## config.mk

```make
export PLATFORM = asap7
export DESIGN_NAME = ripple_adder
export DESIGN_NICKNAME = d
export VERILOG_FILES = /design/src/rtl/ripple_adder_pkg.sv /design/src/rtl/ripple_adder_full_adder.sv /design/src/rtl/ripple_adder.sv
export SDC_FILE = /design/constraint.sdc
export NUM_CORES = 1
export LEC_CHECK = 0
export BUFFER_PORTS_ARGS = -buffer_cell BUFx2_ASAP7_75t_R
export CAP_MARGIN = 20
export CORE_AREA = 1 1 5.1 5.3
export CORNER = BC
export DETAILED_ROUTE_END_ITERATION = 8
export DIE_AREA = 0 0 6.1 6.3
export MAX_ROUTING_LAYER = M5
export PLACE_DENSITY = 0.62
export SLEW_MARGIN = 30
export SYNTH_ARGS = -nofsm -noshare
export SYNTH_HDL_FRONTEND = slang
export SYNTH_HIERARCHICAL = 1
export SYNTH_MINIMUM_KEEP_SIZE = 0
export SYNTH_SLANG_ARGS = --single-unit
```

## constraint.sdc

```tcl
# times in ps, capacitances in fF
create_clock -name clk -period 430 [get_ports clk]
set_input_delay 86 -clock clk [delete_from_list [all_inputs] [get_ports clk]]
set_output_delay 86 -clock clk [all_outputs]
set_load 2 [all_outputs]
```

## src/rtl/ripple_adder_pkg.sv

```systemverilog
// Bit-level helpers shared by the ripple adder and its full-adder cell.
package ripple_adder_pkg;

  localparam int MAX_WIDTH = 32;

  function automatic logic fa_sum(input logic a, input logic b, input logic c);
    return a ^ b ^ c;
  endfunction

  function automatic logic fa_carry(input logic a, input logic b, input logic c);
    return (a & b) | (a & c) | (b & c);
  endfunction

  // Same-sign operands producing a result of the opposite sign.
  function automatic logic ovf_flag(input logic a_msb, input logic b_msb, input logic s_msb);
    return (a_msb == b_msb) && (s_msb != a_msb);
  endfunction

endpackage

```

## src/rtl/ripple_adder_full_adder.sv

```systemverilog
// Purely combinational 1-bit full adder cell used as one ripple stage.
module full_adder
  import ripple_adder_pkg::*;
(
  input  logic a,
  input  logic b,
  input  logic cin,
  output logic s,
  output logic cout
);

  assign s    = fa_sum(a, b, cin);
  assign cout = fa_carry(a, b, cin);

endmodule

```

## src/rtl/ripple_adder.sv

```systemverilog
// WIDTH-bit ripple-carry adder with a single registered output stage.
module ripple_adder
  import ripple_adder_pkg::*;
#(
  parameter int WIDTH = 4
) (
  input  logic             clk,
  input  logic             rst,
  input  logic [WIDTH-1:0] A,
  input  logic [WIDTH-1:0] B,
  input  logic             Cin,
  input  logic             in_valid,
  output logic [WIDTH-1:0] S,
  output logic             Cout,
  output logic             Ovf,
  output logic             out_valid
);

  logic [WIDTH:0]   carry;
  logic [WIDTH-1:0] sum;

  logic [WIDTH-1:0] s_d, s_q;
  logic             cout_d, cout_q;
  logic             ovf_d, ovf_q;
  logic             out_valid_d, out_valid_q;

  assign carry[0] = Cin;

  // Carry chain: stage i consumes carry[i] and produces carry[i+1].
  for (genvar i = 0; i < WIDTH; i++) begin : g_stage
    full_adder u_fa (
      .a    (A[i]),
      .b    (B[i]),
      .cin  (carry[i]),
      .s    (sum[i]),
      .cout (carry[i+1])
    );
  end

  always_comb begin
    s_d         = s_q;
    cout_d      = cout_q;
    ovf_d       = ovf_q;
    out_valid_d = 1'b0;
    if (in_valid) begin
      s_d         = sum;
      cout_d      = carry[WIDTH];
      ovf_d       = ovf_flag(A[WIDTH-1], B[WIDTH-1], sum[WIDTH-1]);
      out_valid_d = 1'b1;
    end
  end

  // Output register stage; reset wins over a simultaneous valid input.
  always_ff @(posedge clk) begin
    if (rst) begin
      s_q         <= '0;
      cout_q      <= 1'b0;
      ovf_q       <= 1'b0;
      out_valid_q <= 1'b0;
    end else begin
      s_q         <= s_d;
      cout_q      <= cout_d;
      ovf_q       <= ovf_d;
      out_valid_q <= out_valid_d;
    end
  end

  assign S         = s_q;
  assign Cout      = cout_q;
  assign Ovf       = ovf_q;
  assign out_valid = out_valid_q;

endmodule

```

Word level (Yosys, flattened, before mapping)
Cells that the tools add are included.
- equality and inequality tests: 2
- reduce and logical (&&, ||, !) cells: 1
- $lt $le $gt $ge: 0
- multiplexer cells: 1
- multipliers: 0
- shifts and indexed selects: 0
- bitwise gates (word level): 28
- divide/modulo/power cells: 0
- $add $sub $neg: 0
- operators by type and width (kind ; count):
    1-bit AND ; 12
    1-bit OR ; 8
    1-bit bitwise XOR ; 8
    1-bit equality test ; 1
    1-bit logical AND ; 1
    1-bit 2-to-1 mux ; 1
    1-bit inequality test ; 1
- bits in registers: 7
- RAM bits: 0
- memories: 0
- bits in latches: 0
- output and inout bits: 7
- ROM bits: 0
- input bits: 12

Depth between registers and ports, before layout
Gate-level depths: netlist of run 1.
- word-level depth: 12
- mapped depth: 10
- mapped depth without buffers: 10

Modules after synthesis
Netlist of run 1, hierarchy kept.
- by module, submodules not included (module ; area an instance (µm²) ; times used ; cells an instance):
    ripple_adder ; 4.316 ; 1 ; 33
    full_adder ; 0.350 ; 4 ; 3

Worst setup path after synthesis of run 1
OpenSTA, ideal clock, no wires.
- path type: input-to-reg
- from: in B[0]
- to: reg ovf_q, in the netlist Ovf
- path buffers: 0
- data required time: 415.8 ps
- setup slack: 159.4 ps
- stages on the path: 10
- library setup time: 14.2 ps
- arrival: 256.4 ps
- path through: FAx1 INVx3 FAx1 INVx3 FAx1 INVx3 FAx1 INVx3 OA211x2 NOR3x1
- longest elaborated chain between the ends: 12
- elaborated cells between the ends (all ways): 15
- ends and longest elaborated chain (item ; line ; text):
    from (decl) ; ripple_adder.sv:10 ; input logic [WIDTH-1:0] B,
    1-bit AND ; ripple_adder_pkg.sv:11 ; return (a & b) | (a & c) | (b & c);
    1-bit OR ; ripple_adder_pkg.sv:11 ;
    1-bit OR (*) ; ripple_adder_pkg.sv:11 ;
    named net carry[1] ; ripple_adder.sv:19 ; logic [WIDTH:0] carry;
    1-bit AND ; ripple_adder_pkg.sv:11 ;
    1-bit OR ; ripple_adder_pkg.sv:11 ;
    1-bit OR (*) ; ripple_adder_pkg.sv:11 ;
    named net carry[2] ; ripple_adder.sv:19 ;
    1-bit AND ; ripple_adder_pkg.sv:11 ;
    1-bit OR ; ripple_adder_pkg.sv:11 ;
    1-bit OR (*) ; ripple_adder_pkg.sv:11 ;
    named net carry[3] ; ripple_adder.sv:19 ;
    1-bit bitwise XOR (*) ; ripple_adder_pkg.sv:7 ; return a ^ b ^ c;
    named net sum[3] ; ripple_adder.sv:20 ; logic [WIDTH-1:0] sum;
    1-bit inequality test (*) ; ripple_adder_pkg.sv:16 ; return (a_msb == b_msb) && (s_msb != a_msb);
    1-bit logical AND (*) ; ripple_adder_pkg.sv:16 ;
    to (signal assigned) ; ripple_adder.sv:63 ; ovf_q <= ovf_d;
    to (decl) ; ripple_adder.sv:24 ; logic ovf_d, ovf_q;
The timed path passes the listed nets; every way through them passes the cells marked *.
A chain may end at the register's enable or synchronous reset.

Worst setup path in the final report of run 1
Same ends and word-level chain as after synthesis.

==> results of run 1 <==
-- registers in the layout, summed over array words and instances (netlist names) --
| name | count |
|---|---|
| Ovf | 1 |
| out_valid | 1 |
| Cout | 1 |
| S | 4 |
-- critical path, stage by stage --
cell	delay, ps
BUFx2	13
FAx1	23
INVx3	8
FAx1	22
INVx3	8
FAx1	22
INVx3	8
FAx1	43
INVx3	10
OA211x2	24
NOR3x1	10
-- layout make-up --
type	count	area, um^2	area share [%]
repair buffers	18	1.31	16.3
well taps	30	0.875	10.9
flip-flops and latches	7	2.04	25.4
inverters	18	1.06	13.2
clock buffers	4	0.292	3.62
multi-input cells	19	2.46	30.6
-- worst paths after layout --
| kind | start | endpoint | slack [ps] | cells past startpoint |
|---|---|---|---|---|
| worst max-delay path | B[0] | Ovf | 171 | 11 |
| worst min register to register | Ovf | Ovf | 52 | 2 |
| worst min-delay path | Ovf | Ovf | 52 | 2 |
| worst max register to register | S[2] | S[2] | 352 | 2 |
-- cells by family (layout without fill, tap and decap cells) --
group,count (synthesis),count (layout),share of synthesized area (%)
and+or+nand+nor,7,7,12.0
adders and majority gates,4,4,14.3
buffers and inverters,19,40,21.2
AOI/OAI and AO/OA,8,8,16.8
DFF,7,7,35.7
-- cell usage after synthesis --
master | instances | share of area [%]
INVx1 | 9 | 6.9
INVx3 | 8 | 10
DFFHQNx1 | 7 | 36
OA211x2 | 6 | 12
NAND2x1 | 5 | 7.7
FAx1 | 4 | 14
AND2x2 | 1 | 1.5
AO21x1 | 1 | 1.5
AOI211x1 | 1 | 3.1
BUFx6f | 1 | 2.6
INVx4 | 1 | 1.5
NOR3x1 | 1 | 2.8
-- power groups by stage --
stage          sequential (mW)  clock [mW]  combinational, mW
3_3_place_gp            0.0292           0             0.0215
2_1_floorplan           0.0291           0             0.0154
6_report                0.0285      0.0212             0.0213
4_1_cts                 0.0285      0.0215             0.0216
3_5_place_dp            0.0292           0             0.0216
5_1_grt                 0.0286      0.0223             0.0226
-- placed cells by master, fill, tap and decap left out, drive strengths merged --
cell    Yosys  layout
INV        18      18
OA211       6       6
AOI211      1       1
AO21        1       1
NAND2       5       5
DFFHQN      7       7
AND2        1       1
FA          4       4
BUF         1      22
NOR3        1       1
-- routing by layer --
layer,GRT usage (%),vias up,wire [um]
M3,4.39,25,28
M1,-,165,-
M7,-,-,0
M6,-,0,0
M4,1.61,9,11
M2,6.59,174,32
M5,3.26,0,8
==> qor.csv, run 1 <==
metric;value;unit
run_status;complete, no violations;
detail-route-antenna-nets;0;
cp.required;447;ps
powerDensity;8820;nW/um^2
cts_sinks;7;
rsz0062_at_grt;false;
clk_pin_slew;11;ps
fillers;108;
dp_hpwl;73.3;um
die_h;6.30;um
clockBufferDepth;2;
p_int;0.0497;mW
gp_congestion;0.533;
p_sw_share;30.0;%
grt_pass1_vias;387;
h-tree-depth;1;
crit_type;in -> reg;
totalWireLength;80;um
power_frac_comb;30.1;%
p_switching;0.0213;mW
synth_cell_types;12;
grt_pass1_wl;146;um
core-area;16.4;um^2
vias_per_cell;3.89;
holdWs;52.0;ps
stdcell_count;96;
grt_max_degree;13;
port_buffers;18;
pin_count;19;
finClkSkew;0;ps
netlist_instances;45;
dieArea;38.4;um^2
p_total;0.0710;mW
final_area;8.05;um^2
postCtsSetupBuffers;0;
ys_ff_latch;7;
dp_worst_setup_slack;139;ps
cap_violations;0;
syn_to_final_growth;40.8;%
drcViolationCount;0;
hp-class;reg -> reg;
setup_viol;0;
tritoncts;done;
max_clock_freq;3.86;GHz
cp_data_arrival_time;276;ps
fin_crit_sh;60.3;%
fin_tns_setup;0;ps
setup_slack;171;ps
syn_nets;61;
drive_above_1_share;57.6;%
vias;373;
nets;83;
hold_buffers;0;
syn_area;5.72;um^2
grt_overflow_total;0;
seqPwrFrac;40.2;%
path_max_fanout;3;
worst-slew-pin-transition;48.0;ps
routedWlPerCell;0.833;um
syn_avg_cell_area;0.127;um^2
slew_headroom;85.0;%
slew_violations;0;
placed_area;7.76;um^2
endpoint_kind;flop;
hold_violations;0;
drtPass1Iterations;2;
crit_path_start_kind;input pin;
rows;15;
period_needed;259;ps
diodes;0;
numCtsBuffers;3;
cts-root-buf;BUFx2;
vdd_drop_max;0.00197;V
clock_latency;27;ps
dp.cells;92;
start_util;34.8;%
die-width;6.10;um
grt.total_usage;4.06;%
yosysSeqAreaShare;35.7;%
detailedRoute.firstIterationViolations;13;
p_leak;4.27;nW
post-route-util;49.1;%
cts_resized;0;
pwr-share-clk;29.8;%
synth_warnings;36;
Power figures use the tool's default switching activity.
==> run 2: changes to the inputs <==
--- a/config.mk
+++ b/config.mk
@@ -5,6 +5,7 @@
 export SDC_FILE = /design/constraint.sdc
 export NUM_CORES = 1
 export LEC_CHECK = 0
+export ABC_AREA = 1
 export BUFFER_PORTS_ARGS = -buffer_cell BUFx2_ASAP7_75t_R
 export CAP_MARGIN = 20
 export CORE_AREA = 1 1 5.1 5.3
@@ -12,7 +13,7 @@
 export DETAILED_ROUTE_END_ITERATION = 8
 export DIE_AREA = 0 0 6.1 6.3
 export MAX_ROUTING_LAYER = M5
-export PLACE_DENSITY = 0.62
+export PLACE_DENSITY = 0.64
 export SLEW_MARGIN = 30
 export SYNTH_ARGS = -nofsm -noshare
 export SYNTH_HDL_FRONTEND = slang
==> constraint.sdc (replaced) <==
# times in ps, capacitances in fF
create_clock -name clk -period 255 [get_ports clk]
set_input_delay 51 -clock clk [delete_from_list [all_inputs] [get_ports clk]]
set_output_delay 51 -clock clk [all_outputs]
set_load 2 [all_outputs]
==> run 2 against run 1 <==
Clock skew did not move. Synthesized cell count grew 13%. Register-to-register slack lost 170 ps. First-iteration DRC count fell by 46%. Critical path type unchanged.
==> qor.csv, run 2 <==
metric;value;unit
holdWs;40.3;ps
syn_area;6.02;um^2
wl_m2;34;um
worst-slew-pin-transition;47.8;ps
cts_sinks;7;
synth_top_cells_by_count;INVx1 (14), INVx3 (8), AOI21x1 (7), DFFHQNx1 (7), AO21x1 (6);
detail-route-antenna-nets;0;
tritoncts;done;
p_leak;4.10;nW
hp-class;in -> reg;
ys.flop_type;DFFHQNx1;
wl_m4;8;um
syn_nets;67;
synth_most_common_cell;INVx1;
pin_count;19;
grt_max_degree;9;
max_stage_delay;42;ps
worstRegToRegCells;2;
setup_viol;0;
synth.area.top_cells;DFFHQNx1 (34%), AOI21x1 (14%), FAx1 (14%), INVx1 (10%), INVx3 (9.7%);
ys_ff_latch;7;
netlist_instances;51;
grt_pass1_vias;424;
vias;398;
slowest_stage;FAx1;
synth_cell_types;10;
diodes;0;
rows;15;
final_area;8.35;um^2
grt.total_usage;4.36;%
largest_register_ffs;4;
grt_overflow_total;0;
fin_tns_setup;0;ps
fin_crit_sh;85.8;%
multi_input_area;2.49;um^2
rsz0062_at_grt;false;
drive_above_1_share;43.1;%
slew_violations;0;
hold_buffers;0;
final_common_cell;BUFx2;
die-width;6.10;um
cap_violations;0;
async_reset_ff_share;0;%
clk_pin_slew;11;ps
cp_data_arrival_time;237;ps
endpoint_kind;flop;
stdcell_count;102;
vdd_drop_max;0.00319;V
dp_hpwl;81;um
crit_path_start_kind;input pin;
slew_headroom;85.1;%
path_cells;BUFx2, FAx1, INVx3, FAx1, INVx3, FAx1, INVx3, FAx1, INVx3, NOR2x1, AOI21x1, AOI21x1;
powerDensity;14800;nW/um^2
crit_type;in -> reg;
placed_area;8.06;um^2
vias_per_cell;3.90;
clock_latency;27;ps
drcViolationCount;0;
synth_warnings;36;
routedWlPerCell;0.873;um
regArea;2.04;um^2
synth_top_area_share;33.9;%
finClkSkew;0;ps
totalWireLength;89;um
rrSetupSlack;181;ps
die_h;6.30;um
cp.required;273;ps
numCtsBuffers;3;
fillers;98;
drtPass1Iterations;2;
h-tree-depth;1;
hold_violations;0;
period_needed;219;ps
final_cell_mix;BUFx2 (22), INVx1 (14), INVx3 (8), DFFHQNx1 (7), AOI21x1 (7);
clockBufferDepth;2;
cts_resized;0;
nets;89;
max_clock_freq;4.57;GHz
dp.cells;98;
core-area;16.4;um^2
routed-wl-m3;41;um
synth_area_leader_cell;DFFHQNx1;
postCtsSetupBuffers;0;
whs_path_depth;2;
syn_avg_cell_area;0.118;um^2
grt_pass1_wl;162;um
run_status;complete, no violations;
start_util;36.7;%
detailedRoute.firstIterationViolations;7;
dieArea;38.4;um^2
syn_to_final_growth;38.7;%
port_buffers;18;
gp_congestion;0.532;
path_max_fanout;3;
yosysSeqAreaShare;33.9;%
cts-root-buf;BUFx2;
run 2: cell types whose count changed after synthesis, sizes merged:
cell | before | now
NAND2 | 5 | 0
AOI211 | 1 | 0
AND2 | 1 | 0
NAND3 | 0 | 1
AO21 | 1 | 6
NOR2 | 0 | 2
INV | 18 | 23
OA211 | 6 | 0
AOI21 | 0 | 7
NOR3 | 1 | 0
run 2: area by class of cell:
type / count / share of cell area (%)
sequential: 7 / 24.4
tap: 30 / 10.5
inverter: 23 / 16.1
multi-input combinational: 20 / 29.8
clock buffer: 4 / 3.49
timing repair buffer: 18 / 15.7
run 2: path summary, 6_finish.rpt:
kind	from	endpoint
worst max-delay path	B[0]	Ovf
worst min-delay path	rst	out_valid
worst max register to register	S[0]	S[0]
worst min register to register	Ovf	Ovf
run 2: kinds of logic (layout without fill, tap and decap cells):
family	Yosys count	count (layout)	synth area share [%]
buf+inv	24	45	24.7
compound gates	13	13	22.3
flops	7	7	33.9
fa+ha+maj	4	4	13.6
simple gates	3	3	5.57
run 2: worst max-delay path, delay by kind of cell:
kind / cells / cell delay [ps]
AOI/OAI and AO/OA: 2 / 17
adders and majority gates: 4 / 109
buffers and inverters: 5 / 48
and+or+nand+nor: 1 / 10
run 2: report_power, final:
group	total, mW	internal, mW	switching (mW)	leakage (nW)
clock network	0.0356	0.0207	0.0149	0.174
registers	0.0475	0.0457	0.00180	1.12
logic	0.0404	0.0171	0.0233	2.81
total	0.124	0.0835	0.0401	4.10
run 2: stage by stage:
step / total power [mW] / worst slack, ps / utilization, %
4_1_cts: 0.124 / 35.1 / 50.9
5_1_grt: 0.128 / 31.0 / 50.9
6_report: 0.124 / 36.2 / 50.9
3_3_place_gp: 0.0891 / 2.68 / 49.2
2_1_floorplan: 0.0786 / 22.9 / -
3_5_place_dp: 0.0895 / -0.272 / 49.2
run 2: metal layers:
layer / GRT usage, % / up-vias / share of wire, %
M1: - / 176 / -
M2: 6.20 / 189 / 38
M3: 6.43 / 25 / 46
M4: 1.49 / 8 / 9.0
M5: 2.39 / 0 / 5.6
M6: - / 0 / 0
M7: - / - / 0
==> run 3: changes to the inputs <==
--- a/config.mk
+++ b/config.mk
@@ -12,7 +12,6 @@
 export CORNER = BC
 export DETAILED_ROUTE_END_ITERATION = 8
 export DIE_AREA = 0 0 6.1 6.3
-export MAX_ROUTING_LAYER = M5
 export PLACE_DENSITY = 0.64
 export SLEW_MARGIN = 30
 export SYNTH_ARGS = -nofsm -noshare
==> constraint.sdc (replaced) <==
# times in ps, capacitances in fF
create_clock -name clk -period 240 [get_ports clk]
set_input_delay 48 -clock clk [delete_from_list [all_inputs] [get_ports clk]]
set_output_delay 48 -clock clk [all_outputs]
set_load 2 [all_outputs]
==> run 3 against run 2 <==
Via count increased by 4.0%. Setup slack got worse by 9.9 ps. Combinational power increased by 5.9%. Total power increased by 27%. Cell area increased by 1.9%. Clock power increased by 77%. Non-clock buffer count unchanged. Sequential power increased by 6.1%. Critical path depth unchanged. Hold slack got worse by 5.7 ps. Global-route usage decreased by 1.0 points. Largest cell class unchanged. Highest routed layer unchanged.
==> qor.csv, run 3 (synthesized netlist as in run 2, its figures left out) <==
metric;value;unit
wl_m2;26;um
vdd_drop_max;0.00496;V
rsz0062_at_grt;false;
die_h;6.30;um
multi_input_area;2.49;um^2
clockBufferDepth;2;
dieArea;38.4;um^2
vias;414;
port_buffers;18;
run_status;complete, no violations;
cts_sinks;7;
worstRegToRegCells;2;
detailedRoute.firstIterationViolations;4;
h-tree-depth;1;
cts_resized;0;
pin_count;19;
regArea;2.04;um^2
grt_pass1_vias;438;
p_leak;4.29;nW
final_common_cell;BUFx2;
routedWlPerCell;0.833;um
hold_buffers;0;
clk_pin_slew;13;ps
worst-slew-pin-transition;46.8;ps
hold_violations;0;
crit-reg2reg-launch;S[0];
fillers;104;
grt.total_usage;3.35;%
cp_data_arrival_time;233;ps
crit_family;adder cells;
drtPass1Iterations;2;
cap_violations;0;
crit_type;in -> reg;
hold_path.startpoint;rst;
wl_m4;13;um
core-area;16.4;um^2
whs_path_depth;2;
powerDensity;18400;nW/um^2
finClkSkew;0;ps
path_max_fanout;3;
fin_tns_setup;0;ps
dp_worst_setup_slack;-10.9;ps
rows;15;
gp_congestion;0.491;
grt_max_degree;9;
totalWireLength;85;um
period_needed;214;ps
fin_crit_sh;89.1;%
routed-wl-m3;37;um
path_cells;BUFx2, FAx1, INVx3, FAx1, INVx3, FAx1, INVx3, FAx1, INVx3, NOR2x1, AOI21x1, AOI21x1;
dp.cells;98;
setup_viol;0;
clock_latency;28;ps
slew_headroom;85.4;%
slowest_stage;FAx1;
grt_pass1_wl;160;um
path_buf_inv;5;
hp-class;in -> reg;
drive_above_1_share;43.1;%
cts-root-buf;BUFx2;
max_stage_delay;42;ps
die-width;6.10;um
dp_hpwl;78.9;um
final_cell_mix;BUFx2 (21), INVx1 (14), INVx3 (8), DFFHQNx1 (7), AOI21x1 (7);
cp.required;259;ps
rrSetupSlack;166;ps
syn_to_final_growth;41.4;%
hold_end;out_valid;
drcViolationCount;0;
endpoint_kind;flop;
numCtsBuffers;3;
detail-route-antenna-nets;0;
largest_register_ffs;4;
r2r_end;S[0];
postCtsSetupBuffers;0;
setup_slack;26.3;ps
max_clock_freq;4.68;GHz
tritoncts;done;
vias_per_cell;4.06;
slew_violations;0;
crit_path_start_kind;input pin;
start_util;36.7;%
stdcell_count;102;
grt_overflow_total;0;
diodes;0;
nets;89;
run 3: power by group:
part	total (mW)	leakage, nW	switching, mW	internal [mW]
Clock	0.0630	0.359	0.0185	0.0445
Combinational	0.0428	2.81	0.0247	0.0181
Sequential	0.0504	1.12	0.00191	0.0485
run 3: cell type report:
| class | instances | share of cell area, % |
|---|---|---|
| inverters | 23 | 15.8 |
| flip-flops and latches | 7 | 24.0 |
| clock buffers | 4 | 5.31 |
| multi-input cells | 20 | 29.3 |
| well taps | 30 | 10.3 |
| repair buffers | 18 | 15.4 |
run 3: worst max-delay path by stage:
stage / end / cells past startpoint / from
finish: Ovf / 12 / B[0]
detailed placement: Ovf / 12 / B[0]
global route: Ovf / 12 / B[0]
floorplan: Ovf / 11 / B[0]
CTS: Ovf / 12 / B[0]
global placement: Ovf / 12 / B[0]
run 3: metrics by stage:
stage	power (mW)	hold slack, ps	cell area, um^2	util, %
2_1_floorplan	0.0835	44.0	6.02	-
3_5_place_dp	0.0951	45.3	8.06	49.2
3_3_place_gp	0.0948	45.3	8.06	49.2
4_1_cts	0.157	34.6	8.51	51.9
5_1_grt	0.160	34.6	8.51	51.9
6_report	0.156	34.6	8.51	51.9
run 3: metal layers:
| metal | GRT usage, % | share of wire [%] |
|---|---|---|
| M6 | 0 | 0 |
| M5 | 2.83 | 8.2 |
| M4 | 2.41 | 15 |
| M3 | 5.86 | 44 |
| M7 | 0 | 0 |
| M2 | 5.69 | 31 |
